[config.mk]
export PLATFORM = asap7
export DESIGN_NAME = dicke_sync_demodulator
export DESIGN_NICKNAME = d
export VERILOG_FILES = /design/src/rtl/radiometer_pkg.sv /design/src/rtl/switch_edge_sync.sv /design/src/rtl/dicke_sync_demodulator.sv
export SDC_FILE = /design/constraint.sdc
export NUM_CORES = 1
export LEC_CHECK = 0
export BUFFER_PORTS_ARGS = -buffer_cell BUFx2_ASAP7_75t_R
export CAP_MARGIN = 30
export CORE_UTILIZATION = 55
export CORNER = BC
export CTS_BUF_LIST = BUFx8_ASAP7_75t_R
export DETAILED_ROUTE_END_ITERATION = 10
export GPL_TIMING_DRIVEN = 0
export HOLD_SLACK_MARGIN = 10.0
export PLACE_DENSITY = 0.71
export SLEW_MARGIN = 10
export SYNTH_ARGS = -nofsm -noshare
export SYNTH_HDL_FRONTEND = slang
export SYNTH_SLANG_ARGS = --single-unit
[constraint.sdc]
# times in ps, capacitances in fF
create_clock -name clk -period 1060 [get_ports clk]
set_input_delay 106 -clock clk [delete_from_list [all_inputs] [get_ports clk]]
set_output_delay 106 -clock clk [all_outputs]
set_load 1 [all_outputs]
[src/rtl/radiometer_pkg.sv]
// Shared definitions for the Dicke-switched radiometer demodulator.
// Macro DICKE_DEMOD_BLANKING_EN adds the BLANK state to the state encoding.
package radiometer_pkg;

  localparam int DEFAULT_SAMPLE_W = 12;
  localparam int DEFAULT_CNT_W    = 16;

  typedef enum logic [1:0] {
    ALIGN   = 2'd0,
`ifdef DICKE_DEMOD_BLANKING_EN
    BLANK   = 2'd1,
`endif
    ACCUM   = 2'd2,
    PUBLISH = 2'd3
  } demod_state_t;

  // Signed difference of two unsigned accumulators needs one extra bit.
  function automatic int result_width(input int sample_w, input int cnt_w);
    return sample_w + cnt_w + 1;
  endfunction

endpackage

[src/rtl/switch_edge_sync.sv]
// Two-flop synchronizer for the looped-back Dicke switch drive, plus
// single-cycle rise/fall pulses on the synchronized level.
module switch_edge_sync (
  input  logic clk,
  input  logic clr,
  input  logic async_in,
  output logic level,
  output logic rise,
  output logic fall
);

  logic meta;
  logic stable;
  logic stable_d;

  always_ff @(posedge clk) begin
    if (clr) begin
      meta     <= 1'b0;
      stable   <= 1'b0;
      stable_d <= 1'b0;
    end else begin
      meta     <= async_in;
      stable   <= meta;
      stable_d <= stable;
    end
  end

  assign level = stable;
  assign rise  = stable & ~stable_d;
  assign fall  = ~stable & stable_d;

endmodule

[src/rtl/dicke_sync_demodulator.sv]
// Synchronous Dicke demodulator: integrates antenna and reference samples over
// PERIODS switch periods and publishes their difference. Blanking after switch
// edges is built only when DICKE_DEMOD_BLANKING_EN is defined.
module dicke_sync_demodulator
  import radiometer_pkg::*;
#(
  parameter int SAMPLE_W      = DEFAULT_SAMPLE_W,
  parameter int CNT_W         = DEFAULT_CNT_W,
  parameter int PERIODS       = 16,
  parameter int BLANK_SAMPLES = 4
) (
  input  logic                         clk,
  input  logic                         clr,
  input  logic                         switch_signal,
  input  logic                         sample_valid,
  input  logic [SAMPLE_W-1:0]          sample,
  output logic                         result_valid,
  input  logic                         result_ready,
  output logic signed [SAMPLE_W+CNT_W:0] result,
  output logic                         overrun
);

  localparam int              ACC_W     = SAMPLE_W + CNT_W;
  localparam int              RES_W     = result_width(SAMPLE_W, CNT_W);
  localparam logic [CNT_W-1:0] CNT_MAX  = '1;
  // Edges alternate, so the window closes on rising edge number 2*PERIODS-1.
  localparam logic [8:0]      LAST_EDGE = 9'(2 * PERIODS - 1);

  if (PERIODS < 1 || PERIODS > 255 || BLANK_SAMPLES < 0 || BLANK_SAMPLES > 15) begin : g_param_check
    $error("dicke_sync_demodulator: PERIODS or BLANK_SAMPLES out of range");
  end

`ifdef DICKE_DEMOD_BLANKING_EN
  localparam logic [3:0]   BLANK_LAST = 4'(BLANK_SAMPLES - 1);
  localparam demod_state_t AFTER_EDGE = (BLANK_SAMPLES == 0) ? ACCUM : BLANK;
  logic [3:0] blank_cnt;
`else
  localparam demod_state_t AFTER_EDGE = ACCUM;
`endif

  demod_state_t            state;
  logic                    sw_level;
  logic                    sw_rise;
  logic                    sw_fall;
  logic                    sw_edge;
  logic                    closing_edge;
  logic                    take_sample;
  logic                    publish_ok;
  logic [ACC_W-1:0]        sum_ant;
  logic [ACC_W-1:0]        sum_ref;
  logic [ACC_W-1:0]        ant_base;
  logic [ACC_W-1:0]        ref_base;
  logic [CNT_W-1:0]        cnt_ant;
  logic [CNT_W-1:0]        cnt_ref;
  logic [CNT_W-1:0]        cnt_ant_base;
  logic [CNT_W-1:0]        cnt_ref_base;
  logic [8:0]              edge_cnt;
  logic signed [RES_W-1:0] diff;

  switch_edge_sync u_switch_edge_sync (
    .clk      (clk),
    .clr      (clr),
    .async_in (switch_signal),
    .level    (sw_level),
    .rise     (sw_rise),
    .fall     (sw_fall)
  );

  // PUBLISH restarts the window, so a sample taken that cycle starts from zero.
  always_comb begin
    sw_edge      = sw_rise | sw_fall;
    closing_edge = sw_rise && (edge_cnt == LAST_EDGE);
    publish_ok   = !result_valid || result_ready;
    diff         = $signed({1'b0, sum_ant}) - $signed({1'b0, sum_ref});
    ant_base     = (state == PUBLISH) ? '0 : sum_ant;
    ref_base     = (state == PUBLISH) ? '0 : sum_ref;
    cnt_ant_base = (state == PUBLISH) ? '0 : cnt_ant;
    cnt_ref_base = (state == PUBLISH) ? '0 : cnt_ref;
`ifdef DICKE_DEMOD_BLANKING_EN
    take_sample  = sample_valid && (state == ACCUM) && !sw_edge;
`else
    take_sample  = sample_valid && ((state == ACCUM) || (state == PUBLISH));
`endif
  end

  always_ff @(posedge clk) begin
    if (clr) begin
      state        <= ALIGN;
      sum_ant      <= '0;
      sum_ref      <= '0;
      cnt_ant      <= '0;
      cnt_ref      <= '0;
      edge_cnt     <= '0;
      result       <= '0;
      result_valid <= 1'b0;
      overrun      <= 1'b0;
`ifdef DICKE_DEMOD_BLANKING_EN
      blank_cnt    <= '0;
`endif
    end else begin
      if (result_valid && result_ready) begin
        result_valid <= 1'b0;
      end

      unique case (state)
        ALIGN: begin
          if (sw_rise) begin
            edge_cnt <= '0;
            sum_ant  <= '0;
            sum_ref  <= '0;
            cnt_ant  <= '0;
            cnt_ref  <= '0;
            state    <= AFTER_EDGE;
`ifdef DICKE_DEMOD_BLANKING_EN
            blank_cnt <= '0;
`endif
          end
        end

`ifdef DICKE_DEMOD_BLANKING_EN
        BLANK: begin
          if (closing_edge) begin
            state <= PUBLISH;
          end else if (sw_edge) begin
            edge_cnt  <= edge_cnt + 1'b1;
            blank_cnt <= '0;
          end else if (sample_valid) begin
            blank_cnt <= blank_cnt + 1'b1;
            if (blank_cnt == BLANK_LAST) begin
              state <= ACCUM;
            end
          end
        end
`endif

        ACCUM: begin
          if (closing_edge) begin
            state <= PUBLISH;
          end else if (sw_edge) begin
            edge_cnt <= edge_cnt + 1'b1;
`ifdef DICKE_DEMOD_BLANKING_EN
            blank_cnt <= '0;
            state     <= AFTER_EDGE;
`endif
          end
        end

        PUBLISH: begin
          if (publish_ok) begin
            result       <= diff;
            result_valid <= 1'b1;
          end else begin
            overrun <= 1'b1;
          end
          edge_cnt <= '0;
          sum_ant  <= '0;
          sum_ref  <= '0;
          cnt_ant  <= '0;
          cnt_ref  <= '0;
          state    <= AFTER_EDGE;
`ifdef DICKE_DEMOD_BLANKING_EN
          blank_cnt <= '0;
`endif
        end

        default: state <= ALIGN;
      endcase

      // A saturated phase stops accumulating for the rest of the window.
      if (take_sample) begin
        if (sw_level) begin
          if (cnt_ant_base == CNT_MAX) begin
            overrun <= 1'b1;
          end else begin
            sum_ant <= ant_base + ACC_W'(sample);
            cnt_ant <= cnt_ant_base + 1'b1;
          end
        end else begin
          if (cnt_ref_base == CNT_MAX) begin
            overrun <= 1'b1;
          end else begin
            sum_ref <= ref_base + ACC_W'(sample);
            cnt_ref <= cnt_ref_base + 1'b1;
          end
        end
      end
    end
  end

endmodule

==> metrics.sh, run 1 <==
TIMING.SLEW.HEADROOM=0.777
CLOCK_TREE_FROM_TRITONCTS='done'
DRT-VIAS-PER-INSTANCE=8.64
FF2FF_SETUP_SLACK_PS=510
POWER_PER_CELL_AREA_nW_PER_UM2=2440
WIRE_LENGTH_AFTER_DETAILED_ROUTING_MM=4.58
FIN_WORST_SKEW_PS=4.82
FP.DIEAREA_UM2=370
H-TREE-DEPTH=4
POST-PLACE-CELLS=1584
SYNTH-SEQ-CELLS=133
POSTCTSHOLDBUFS=0
FINAL_CORE_UTIL=0.599
TIMING_WORST_SLEW_PIN_VALUE_PS=71.5
DP_SLACK_PS=519
ROOT_BUFFER='BUFx8_ASAP7_75t_R'
REGTOREGSTARTPOINT='state[0]$_SDFFE_PP0P_'
PATH_DEPTH=18
WORST_SETUP_PATH_ENDPOINT='sum_ref[26]$_SDFF_PP0_'
DIE_WIDTH_UM=19.2
POWER.SWITCHING_mW=0.125
LAYOUTNONFILLERINSTCOUNT=1615
WL_PER_CELL_UM=2.84
CP_MAX_FANOUT=10
GRT_OVERFLOW=0
PATH_COMMON_CELL='BUFx2_ASAP7_75t_R'
FLOORPLAN.DIE.HEIGHT_UM=19.2
STATUS='complete, no violations'
GRT_START_MAX_NET_PINS=17
PATH_CLK_SLEW_PS=15
SLACK_OF_THE_CRITICAL_PATH_PS=510
SYN_INST_COUNT=1415
CP_DATA_ARRIVAL_TIME_PS=592
CPLARGESTDELAYFAMILY='buffers and inverters'
PLACE.DETAILED.HPWL_MM=3.41
WORST-PATH-BUF-INV=7
MAPPEDNETLISTAREA_UM2=164
UNREPAIRED_SETUP_ENDPOINTS_AFTER_GLOBAL_ROUTING='false'
YOSYSUNIQUECELLTYPES=42
SEQPWRFRAC=0.447
CTS.REPAIR.RESIZED=0
DRTPASS1ITERATIONS=4
IO_BUFFERS=43
FP-ROW-COUNT=63
R2R.WORST_PATH.CELLS=18
INITIALDRTVIOLATIONCOUNT=365
CLOCK_NETWORK_LATENCY_TO_THE_LATER_PIN_OF_THE_WORST_SKEW_PAIR_PS=52
ROUTE.DETAILED.DRC=0
CRITICAL_PATH.STARTPOINT='state[0]$_SDFFE_PP0P_'
HOLD_VIOLATIONS=0
CLOCK_SINK_COUNT=133
NUMBER_OF_WARNINGS_PRINTED_DURING_YOSYS_SYNTHESIS=1
GRT_PASS1_VIAS=11900
CP_SLOWEST_CELL='DFFHQNx1_ASAP7_75t_R'
SYNTH_SEQ_AREA_SHARE=0.237
CLOCKPOWERSHARE=0.401
CPPEAKSTAGEDELAY_PS=55
DRTANTENNAVIOLNETS=0
GRTUSAGETOTAL=0.148
LAYOUT_WORST_PATH_CYCLE_SHARE=0.519
DESIGN.FINAL.NETS=1497
POWER_FRAC_COMB=0.152
CTS_BUFFER_COUNT=17
CRITICAL_PATH.ENDPOINT_TYPE='register'
GP_ROUTABILITY_CONGESTION=0.669
MIN_PATH_TYPE='register to register'
POST_SYNTH.CELL_AREA_AVG_UM2=0.116
CTS.REPAIR_TIMING.SETUP_BUFFER_COUNT=0
FLOORPLAN.CORE_AREA_UM2=292
IO_PINS=48
SYN_NETS=1435
INITIAL_UTILIZATION=0.560
MAX_CAP_VIOLATIONS=0
CRITICAL_PATH.CELL_CHAIN='NOR2x2 -> BUFx2 -> BUFx3 -> BUFx2 -> BUFx2 -> BUFx2 -> BUFx2 -> OR3x1 -> FAx1 -> AO22x1 -> OA31x2 -> OA21x2 -> OA21x2 -> AO21x1 -> BUFx2 -> AND5x1 -> AND2x2 -> OA21x2'
ANT_DIODES=0
SWITCHING_SHARE=0.292
CELLLEAKAGEPOWER_nW=127
MAX_CLOCK_FREQ_GHz=1.82
CTS_MAX_PATH_BUFFERS=2
DRIVE_GT1_FRAC=0.369
SETUP-VIOLATIONS-FINAL=0
AREAGROWTHSYNTHTOFINISH_PCT=7.02
VDD.IR_DROP.WORST_mV=1.06
CELLINTERNALPOWER_mW=0.303
DPL-INSTANCE-AREA_UM2=170
CRITPATHREQUIREDTIME_PS=1102
WORST_R2R_ENDPOINT='sum_ref[26]$_SDFF_PP0_'
CATEGORY_OF_THE_CRITICAL_SETUP_TIMING_PATH='register to register'
VIA_COUNT=14000
TIMING.SETUP.TNS_PS=0
TIMING.CRITICAL_PATH.FROM_TYPE='register'
FINISH.INSTANCE_AREA_UM2=175
MIN_PERIOD_PS=550
TOTAL_COUNT_OF_MAX_TRANSITION_VIOLATIONS_IN_THE_FINAL_REPORT=0
GRT_PASS1_WL_MM=6.71
-- through the flow --
| step | power (mW) | hold slack (ps) |
|---|---|---|
| after floorplan | 0.252 | 32.8 |
| after global placement | 0.262 | 33.2 |
| after detailed placement | 0.262 | 33.7 |
| after CTS | 0.426 | 33.9 |
| after global routing | 0.434 | 34.6 |
| final | 0.428 | 33.4 |
-- worst min-delay path by stage --
stage                                        from                                   to  slack [ps]  cells past startpoint
2_1_floorplan  u_switch_edge_sync.meta$_SDFF_PP0_  u_switch_edge_sync.level$_SDFF_PP0_          33                      1
3_3_place_gp   u_switch_edge_sync.meta$_SDFF_PP0_  u_switch_edge_sync.level$_SDFF_PP0_          33                      1
3_5_place_dp   u_switch_edge_sync.meta$_SDFF_PP0_  u_switch_edge_sync.level$_SDFF_PP0_          34                      1
4_1_cts        u_switch_edge_sync.meta$_SDFF_PP0_  u_switch_edge_sync.level$_SDFF_PP0_          34                      1
5_1_grt        u_switch_edge_sync.meta$_SDFF_PP0_  u_switch_edge_sync.level$_SDFF_PP0_          35                      1
6_report       u_switch_edge_sync.meta$_SDFF_PP0_  u_switch_edge_sync.level$_SDFF_PP0_          33                      1
-- registers in the layout, indices dropped and copies added (netlist names) --
name                         flops
cnt_ant                         16
cnt_ref                         16
edge_cnt                         9
overrun                          1
result                          29
result_valid                     1
state                            2
sum_ant                         28
sum_ref                         28
u_switch_edge_sync.level         1
u_switch_edge_sync.meta          1
u_switch_edge_sync.stable_d      1
-- synthesized netlist by cell type --
library cell	n	area share
AO33x2_ASAP7_75t_R	1	0.00089
AND5x1_ASAP7_75t_R	5	0.0036
AND4x1_ASAP7_75t_R	18	0.011
AOI221x1_ASAP7_75t_R	1	0.0012
AOI21x1_ASAP7_75t_R	45	0.032
AO221x1_ASAP7_75t_R	6	0.0053
OR5x1_ASAP7_75t_R	24	0.017
NOR2x1_ASAP7_75t_R	56	0.030
OA222x2_ASAP7_75t_R	1	0.0011
AND3x1_ASAP7_75t_R	58	0.031
BUFx3_ASAP7_75t_R	10	0.0053
OA33x2_ASAP7_75t_R	5	0.0045
OA211x2_ASAP7_75t_R	63	0.045
NOR3x1_ASAP7_75t_R	4	0.0039
AO21x1_ASAP7_75t_R	105	0.056
NAND2x1_ASAP7_75t_R	74	0.040
OA31x2_ASAP7_75t_R	5	0.0067
MAJx2_ASAP7_75t_R	21	0.017
FAx1_ASAP7_75t_R	3	0.0037
AO22x1_ASAP7_75t_R	21	0.017
NOR2x2_ASAP7_75t_R	1	0.00089
NAND3x1_ASAP7_75t_R	8	0.0078
INVx1_ASAP7_75t_R	151	0.040
OA21x2_ASAP7_75t_R	75	0.047
OAI22x1_ASAP7_75t_R	4	0.0036
AO32x1_ASAP7_75t_R	26	0.019
BUFx6f_ASAP7_75t_R	5	0.0045
OR4x1_ASAP7_75t_R	53	0.033
OR2x2_ASAP7_75t_R	27	0.014
XOR2x2_ASAP7_75t_R	20	0.020
OAI21x1_ASAP7_75t_R	29	0.021
AND2x2_ASAP7_75t_R	89	0.048
OR3x1_ASAP7_75t_R	102	0.055
AOI211x1_ASAP7_75t_R	9	0.0096
BUFx2_ASAP7_75t_R	85	0.038
BUFx4f_ASAP7_75t_R	1	0.00071
XOR2x1_ASAP7_75t_R	1	0.0011
AO211x2_ASAP7_75t_R	2	0.0029
AOI22x1_ASAP7_75t_R	3	0.0027
XNOR2x2_ASAP7_75t_R	64	0.063
AND3x2_ASAP7_75t_R	1	0.00062
DFFHQNx1_ASAP7_75t_R	133	0.24
-- per-layer routing --
layer,part of all wire,wire (um),global-route usage,vias up
M2,0.35,1610,0.344,7508
M7,0,0,0,-
M3,0.47,2180,0.296,1190
M1,-,-,-,5137
M4,0.15,674,0.0503,117
M5,0.026,118,0.0303,8
M6,0.0011,5,0,0
-- final cells by class --
| cell class | instances | area, um2 |
|---|---|---|
| fillers | 1640 | 117 |
| multi-input cells | 1030 | 110 |
| flip-flops and latches | 133 | 38.8 |
| plain buffers | 101 | 7.92 |
| inverters | 151 | 6.60 |
| well taps | 126 | 3.67 |
| repair buffers | 43 | 3.13 |
| clock buffers | 17 | 2.97 |
| clock inverters | 14 | 1.69 |
-- cells in the final DEF (no fill, tap or decap), types with 5 or more instances in the layout --
cell / instances
INVx1_ASAP7_75t_R: 152
DFFHQNx1_ASAP7_75t_R: 133
BUFx2_ASAP7_75t_R: 128
AO21x1_ASAP7_75t_R: 105
OR3x1_ASAP7_75t_R: 102
AND2x2_ASAP7_75t_R: 89
OA21x2_ASAP7_75t_R: 75
NAND2x1_ASAP7_75t_R: 74
XNOR2x2_ASAP7_75t_R: 64
OA211x2_ASAP7_75t_R: 63
AND3x1_ASAP7_75t_R: 58
NOR2x1_ASAP7_75t_R: 56
OR4x1_ASAP7_75t_R: 53
AOI21x1_ASAP7_75t_R: 45
OAI21x1_ASAP7_75t_R: 29
OR2x2_ASAP7_75t_R: 27
AO32x1_ASAP7_75t_R: 26
OR5x1_ASAP7_75t_R: 24
MAJx2_ASAP7_75t_R: 21
AO22x1_ASAP7_75t_R: 21
XOR2x2_ASAP7_75t_R: 20
AND4x1_ASAP7_75t_R: 18
BUFx8_ASAP7_75t_R: 17
BUFx3_ASAP7_75t_R: 10
AOI211x1_ASAP7_75t_R: 9
NAND3x1_ASAP7_75t_R: 8
AO221x1_ASAP7_75t_R: 6
BUFx6f_ASAP7_75t_R: 5
OA31x2_ASAP7_75t_R: 5
AND5x1_ASAP7_75t_R: 5
OA33x2_ASAP7_75t_R: 5
-- power by group through the flow --
stage | logic, mW | registers (mW) | clock network, mW
6_report | 0.0649 | 0.191 | 0.172
5_1_grt | 0.0668 | 0.191 | 0.176
4_1_cts | 0.0644 | 0.191 | 0.171
3_5_place_dp | 0.0643 | 0.197 | 0
3_3_place_gp | 0.0641 | 0.197 | 0
2_1_floorplan | 0.0551 | 0.197 | 0
-- cells by family (layout without fill, tap and decap cells) --
kind of cell,Yosys count,in the layout,share of synthesized area
flops,133,133,0.237
buf+inv,252,326,0.0888
fa+ha+maj,24,24,0.0206
xor+xnor,85,85,0.0835
compound gates,401,401,0.275
simple gates,520,520,0.295
Note: power is estimated with default switching activity, not from simulation.
==> run 2, diff against run 1 <==
- clock period: 1060 -> 555 ps (I/O delays scaled with it)
==> run 2 against run 1 <==
Net effect:
- final cell count unchanged
- worst hold slack lost 19 ps
- critical path depth shrank 1
- global-route usage is the same
- sequential power increased by 91%
- sequential cell count did not move
- via count about the same
- non-clock buffer count unchanged
==> metrics.sh, run 2 (same netlist as run 1, synthesis figures left out) <==
STATUS='complete, no violations'
CTS_MAX_PATH_BUFFERS=2  # unchanged
FLOORPLAN.DIE.HEIGHT_UM=19.2  # unchanged
CRITPATHREQUIREDTIME_PS=601  # -501 ps
LARGEST_REGISTER_FF_COUNT=29  # unchanged
GP_ROUTABILITY_CONGESTION=0.669  # unchanged
TIMING.HOLD.WORST_PATH_DEPTH=2  # +1
TIMING.SETUP.TNS_PS=0  # unchanged
REGTOREGSTARTPOINT='state[0]$_SDFFE_PP0P_'
FINAL_CORE_UTIL=0.599  # about the same
WORST-PATH-BUF-INV=6  # -1
GRT_OVERFLOW=0  # unchanged
DRT-VIAS-PER-INSTANCE=8.64  # about the same
GRT_PASS1_WL_MM=6.71  # unchanged
MIN_FROM='clr'
FINISH.INSTANCE_AREA_UM2=175  # about the same
ROOT_BUFFER='BUFx8_ASAP7_75t_R'
GRT_PASS1_VIAS=11900  # unchanged
HOLD_VIOLATIONS=0  # unchanged
FINAL-SEQ-AREA_UM2=38.8  # about the same
GRTUSAGETOTAL=0.148  # unchanged
CLOCK_NETWORK_LATENCY_TO_THE_LATER_PIN_OF_THE_WORST_SKEW_PAIR_PS=52  # about the same
FLOORPLAN.CORE_AREA_UM2=292  # unchanged
FP.DIEAREA_UM2=370  # unchanged
DESIGN.FINAL.NETS=1497  # unchanged
POSTCTSHOLDBUFS=0  # unchanged
CTS_BUFFER_COUNT=17  # unchanged
CPPEAKSTAGEDELAY_PS=54  # about the same
AREAGROWTHSYNTHTOFINISH_PCT=7.03  # about the same
H-TREE-DEPTH=4  # unchanged
MULTI_INPUT_AREA_UM2=110  # unchanged
PLACE.DETAILED.HPWL_MM=3.41  # unchanged
PATH_COMMON_CELL='BUFx2_ASAP7_75t_R'
SLACK_OF_THE_CRITICAL_PATH_PS=8.98  # -501 ps
TIMING.SLEW.HEADROOM=0.776  # about the same
INITIAL_UTILIZATION=0.560  # unchanged
TIMING.CRITICAL_PATH.FROM_TYPE='register'
MAX_CLOCK_FREQ_GHz=1.83  # +0.72%
CP_MAX_FANOUT=10  # unchanged
CELLLEAKAGEPOWER_nW=127  # about the same
CP_SLOWEST_CELL='DFFHQNx2_ASAP7_75t_R'
CTS.REPAIR.RESIZED=0  # unchanged
TOP_REGS='result (29), sum_ant (28), sum_ref (28)'
MIN_PATH_TYPE='input pin to register'
DIE_WIDTH_UM=19.2  # unchanged
WORST_R2R_ENDPOINT='sum_ant[26]$_SDFF_PP0_'
WL_PER_CELL_UM=2.84  # about the same
ANT_DIODES=0  # unchanged
MIN_PERIOD_PS=546  # -3.94 ps
TIMING_WORST_SLEW_PIN_VALUE_PS=71.6  # +0.0505 ps
DP_SLACK_PS=14.1  # -505 ps
CPLARGESTDELAYFAMILY='buffers and inverters'
IO_BUFFERS=43  # unchanged
CTS.REPAIR_TIMING.SETUP_BUFFER_COUNT=0  # unchanged
WIRE_LENGTH_AFTER_DETAILED_ROUTING_MM=4.58  # about the same
FINALPOWER_mW=0.816  # +91%
TOP_REGISTER='result'
NUM-FILL-CELLS=1639  # -0.061%
CLOCK_SINK_COUNT=133  # unchanged
DPL-INSTANCE-AREA_UM2=170  # unchanged
CP_DATA_ARRIVAL_TIME_PS=592  # about the same
CRITICAL_PATH.ENDPOINT_TYPE='register'
IO_PINS=48  # unchanged
PATH_CLK_SLEW_PS=15  # about the same
LAYOUTNONFILLERINSTCOUNT=1615  # unchanged
UNREPAIRED_SETUP_ENDPOINTS_AFTER_GLOBAL_ROUTING='false'
DRTPASS1ITERATIONS=4  # unchanged
DRTANTENNAVIOLNETS=0  # unchanged
FF2FF_SETUP_SLACK_PS=9  # -501 ps
POST-PLACE-CELLS=1584  # unchanged
MOST_FREQUENT_STANDARD_CELL_IN_THE_LAYOUT_EXCLUDING_FILL_AND_TAP_CELLS='INVx1_ASAP7_75t_R'
MAX_CAP_VIOLATIONS=0  # unchanged
R2R.WORST_PATH.CELLS=17  # -1
VDD.IR_DROP.WORST_mV=2.02  # +91%
POWER_PER_CELL_AREA_nW_PER_UM2=4660  # +91%
SETUP-VIOLATIONS-FINAL=0  # unchanged
TOTAL_COUNT_OF_MAX_TRANSITION_VIOLATIONS_IN_THE_FINAL_REPORT=0  # unchanged
GRT_START_MAX_NET_PINS=17  # unchanged
VIA_COUNT=14000  # -0.029%
CRITICAL_PATH.CELL_CHAIN='NOR2x2 -> BUFx2 -> BUFx3 -> BUFx2 -> BUFx2 -> BUFx2 -> BUFx2 -> OR3x1 -> FAx1 -> AO32x1 -> OA31x2 -> AO22x1 -> AO21x1 -> AO32x1 -> MAJx2 -> OA211x2 -> OA21x2'
INITIALDRTVIOLATIONCOUNT=365  # unchanged
PATH_DEPTH=17  # -1
FIN_WORST_SKEW_PS=4.82  # +0.00122 ps
ROUTE.DETAILED.DRC=0  # unchanged
DRIVE_GT1_FRAC=0.369  # +0.000672
FINALHOLDWORSTSLACK_PS=14.5  # -19.0 ps
LAYOUT.CELLS.MOST_COMMON_LIST='152 x INVx1_ASAP7_75t_R, 132 x DFFHQNx1_ASAP7_75t_R, 128 x BUFx2_ASAP7_75t_R'
CLOCK_TREE_FROM_TRITONCTS='done'
FP-ROW-COUNT=63  # unchanged
CATEGORY_OF_THE_CRITICAL_SETUP_TIMING_PATH='register to register'
WHS_ENDPOINT='u_switch_edge_sync.stable_d$_SDFF_PP0_'
LAYOUT_WORST_PATH_CYCLE_SHARE=0.984  # +0.465
run 2: final cells by class:
cell class | instances | area share
plain buffers | 101 | 0.0452
clock inverters | 14 | 0.00966
flip-flops and latches | 133 | 0.222
inverters | 151 | 0.0377
well taps | 126 | 0.0210
repair buffers | 43 | 0.0179
multi-input cells | 1030 | 0.630
clock buffers | 17 | 0.0170
run 2: power breakdown:
group / switching (mW) / internal, mW
Clock: 0.173 / 0.155
Combinational: 0.0634 / 0.0603
Sequential: 0.00193 / 0.363
run 2: how the worst max path moves through the flow:
| stage | startpoint | to | slack [ps] |
|---|---|---|---|
| 4_1_cts | state[0]$_SDFFE_PP0P_ | sum_ant[26]$_SDFF_PP0_ | 19 |
| 3_3_place_gp | state[0]$_SDFFE_PP0P_ | sum_ref[26]$_SDFF_PP0_ | 16 |
| 2_1_floorplan | state[0]$_SDFFE_PP0P_ | sum_ref[26]$_SDFF_PP0_ | 92 |
| 5_1_grt | state[0]$_SDFFE_PP0P_ | sum_ant[26]$_SDFF_PP0_ | 2 |
| 3_5_place_dp | state[0]$_SDFFE_PP0P_ | sum_ref[26]$_SDFF_PP0_ | 14 |
| 6_report | state[0]$_SDFFE_PP0P_ | sum_ant[26]$_SDFF_PP0_ | 9 |
run 2: routing by layer:
metal	global-route usage	vias up	wire, um
M1	-	5137	-
M2	0.344	7501	1610
M3	0.296	1197	2180
M4	0.0503	115	674
M5	0.0303	6	118
M6	0	0	5
M7	0	-	0
==> run 3, diff against run 2 <==
- CORE_ASPECT_RATIO: not set -> 1.2
==> run 3 against run 2 <==
Net effect:
- clock power about the same
- sequential cell count unchanged
- via count decreased by 0.34%
- worst setup slack improved by 0.47 ps
- critical path depth increased by 1
- sequential power about the same
- register-to-register slack about the same
- worst hold slack got worse by 0.14 ps
- utilization decreased by 0.17 points
- die area about the same
- critical endpoint unchanged
- largest power group unchanged
==> metrics.sh, run 3 (same netlist as run 1, synthesis figures left out) <==
STATUS='complete, no violations'
LAYOUT.CELLS.MOST_COMMON_LIST='152 x INVx1_ASAP7_75t_R, 133 x DFFHQNx1_ASAP7_75t_R, 127 x BUFx2_ASAP7_75t_R'
CLOCK_TREE_FROM_TRITONCTS='done'
WORST_SETUP_PATH_ENDPOINT='sum_ant[26]$_SDFF_PP0_'
TOTAL_COUNT_OF_MAX_TRANSITION_VIOLATIONS_IN_THE_FINAL_REPORT=0  # unchanged
DP_SLACK_PS=15.3  # +1.24 ps
TIMING.SETUP.TNS_PS=0  # unchanged
CLOCK_NETWORK_LATENCY_TO_THE_LATER_PIN_OF_THE_WORST_SKEW_PAIR_PS=52  # about the same
CATEGORY_OF_THE_CRITICAL_SETUP_TIMING_PATH='register to register'
FINALHOLDWORSTSLACK_PS=14.3  # -0.141 ps
MOST_FREQUENT_STANDARD_CELL_IN_THE_LAYOUT_EXCLUDING_FILL_AND_TAP_CELLS='INVx1_ASAP7_75t_R'
POWER_PER_CELL_AREA_nW_PER_UM2=4670  # +0.17%
LAYOUT_WORST_PATH_CYCLE_SHARE=0.983  # about the same
R2R.WORST_PATH.CELLS=18  # +1
FINISH.INSTANCE_AREA_UM2=175  # about the same
MIN_PATH_TYPE='input pin to register'
CRITICAL_PATH.ENDPOINT_TYPE='register'
TOP_REGISTER='result'
FINAL_CORE_UTIL=0.597  # -0.00169
CTS.REPAIR.RESIZED=0  # unchanged
CTS.REPAIR_TIMING.SETUP_BUFFER_COUNT=0  # unchanged
GRT_PASS1_WL_MM=6.66  # -0.67%
CRITPATHREQUIREDTIME_PS=603  # +2 ps
TIMING.CRITICAL_PATH.FROM_TYPE='register'
POST-PLACE-CELLS=1596  # +0.76%
SLACK_OF_THE_CRITICAL_PATH_PS=9.45  # +0.470 ps
GRT_PASS1_VIAS=12000  # +0.75%
DPL-INSTANCE-AREA_UM2=171  # +0.21%
GRT_START_MAX_NET_PINS=17  # unchanged
CP_MAX_FANOUT=10  # unchanged
FINALPOWER_mW=0.817  # +0.11%
WORST_R2R_ENDPOINT='sum_ant[26]$_SDFF_PP0_'
MAX_CAP_VIOLATIONS=0  # unchanged
VIA_COUNT=13900  # -0.34%
UNREPAIRED_SETUP_ENDPOINTS_AFTER_GLOBAL_ROUTING='false'
ROUTE.DETAILED.DRC=0  # unchanged
FP.DIEAREA_UM2=371  # about the same
INITIAL_UTILIZATION=0.559  # -0.00125
CPPEAKSTAGEDELAY_PS=53  # about the same
GRT_OVERFLOW=0  # unchanged
CTS_BUFFER_COUNT=17  # unchanged
FF2FF_SETUP_SLACK_PS=9  # about the same
HOLD_VIOLATIONS=0  # unchanged
POSTCTSHOLDBUFS=0  # unchanged
PATH_CLK_SLEW_PS=16  # about the same
GP_ROUTABILITY_CONGESTION=0.651  # -2.8%
ROOT_BUFFER='BUFx8_ASAP7_75t_R'
INITIALDRTVIOLATIONCOUNT=407  # +12%
CLOCK_SINK_COUNT=133  # unchanged
MIN_PERIOD_PS=546  # -0.470 ps
TIMING.SLEW.HEADROOM=0.724  # -0.0526
REGTOREGSTARTPOINT='state[0]$_SDFFE_PP0P_'
WL_PER_CELL_UM=2.80  # -1.5%
DRIVE_GT1_FRAC=0.369  # -0.000672
AREAGROWTHSYNTHTOFINISH_PCT=6.96  # about the same
CRITICAL_PATH.STARTPOINT='state[0]$_SDFFE_PP0P_'
LARGEST_REGISTER_FF_COUNT=29  # unchanged
H-TREE-DEPTH=4  # unchanged
CTS_MAX_PATH_BUFFERS=2  # unchanged
FLOORPLAN.DIE.HEIGHT_UM=20.9  # +8.5%
DESIGN.FINAL.NETS=1496  # -0.067%
DIE_WIDTH_UM=17.7  # -7.8%
FP-ROW-COUNT=69  # +9.5%
PLACE.DETAILED.HPWL_MM=3.41  # about the same
VDD.IR_DROP.WORST_mV=1.97  # -2.5%
CRITICAL_PATH.CELL_CHAIN='OR2x2 -> BUFx6f -> BUFx3 -> BUFx3 -> BUFx2 -> BUFx2 -> BUFx2 -> BUFx2 -> NAND2x1 -> FAx1 -> AO32x1 -> OA31x2 -> AO22x1 -> AO21x1 -> AO32x1 -> MAJx2 -> OA211x2 -> OA21x2'
MAX_CLOCK_FREQ_GHz=1.83  # about the same
CP_DATA_ARRIVAL_TIME_PS=594  # about the same
IO_PINS=48  # unchanged
FIN_WORST_SKEW_PS=4.79  # -0.0296 ps
DRTANTENNAVIOLNETS=0  # unchanged
DRT-VIAS-PER-INSTANCE=8.55  # -1.1%
ANT_DIODES=0  # unchanged
TIMING_WORST_SLEW_PIN_VALUE_PS=88.4  # +16.8 ps
GRTUSAGETOTAL=0.144  # -0.00385
FLOORPLAN.CORE_AREA_UM2=293  # +0.22%
TOP_REGS='result (29), sum_ant (28), sum_ref (28)'
WIRE_LENGTH_AFTER_DETAILED_ROUTING_MM=4.55  # -0.72%
DRTPASS1ITERATIONS=4  # unchanged
CELLLEAKAGEPOWER_nW=127  # about the same
LAYOUTNONFILLERINSTCOUNT=1627  # +0.74%
PATH_COMMON_CELL='BUFx2_ASAP7_75t_R'
SETUP-VIOLATIONS-FINAL=0  # unchanged
CP_SLOWEST_CELL='DFFHQNx1_ASAP7_75t_R'
IO_BUFFERS=43  # unchanged
run 3: per-layer routing:
layer	GRT usage	wire, um	vias to the layer above
M5	0.0332	134	8
M1	-	-	5136
M3	0.307	2270	1129
M6	0.000169	2	3
M2	0.319	1530	7496
M7	0.00199	5	-
M4	0.0362	615	136
run 3: worst min-delay path by stage:
stage,start,depth (start not counted),slack (ps),endpoint
floorplan,u_switch_edge_sync.meta$_SDFF_PP0_,1,33,u_switch_edge_sync.level$_SDFF_PP0_
global placement,u_switch_edge_sync.meta$_SDFF_PP0_,1,33,u_switch_edge_sync.level$_SDFF_PP0_
detailed placement,u_switch_edge_sync.meta$_SDFF_PP0_,1,34,u_switch_edge_sync.level$_SDFF_PP0_
CTS,clr,2,15,u_switch_edge_sync.stable_d$_SDFF_PP0_
global route,switch_signal,2,14,u_switch_edge_sync.meta$_SDFF_PP0_
finish,switch_signal,2,14,u_switch_edge_sync.meta$_SDFF_PP0_
run 3: worst max-delay path, delay by kind of cell, from the launching register on:
family                   cells  cell delay, ps
AO/OA/AOI/OAI                7             177
adder cells (fa/ha/maj)      2              56
buffers and inverters        7             196
flip-flops                   1              53
AND/OR/NAND/NOR              2              46
run 3: report_power, final:
| group | total (mW) | internal (mW) | switching, mW |
|---|---|---|---|
| clock network | 0.329 | 0.155 | 0.173 |
| registers | 0.365 | 0.363 | 0.00190 |
| logic | 0.124 | 0.0603 | 0.0635 |
| total | 0.817 | 0.578 | 0.239 |
run 3: area by class of cell:
cell class / instances / area [um2]
fill: 1662 / 118
multi-input combinational: 1030 / 110
sequential: 133 / 38.8
buffer: 100 / 7.84
inverter: 151 / 6.60
tap: 138 / 4.02
timing repair buffer: 43 / 3.13
clock buffer: 17 / 2.97
clock inverter: 15 / 1.33
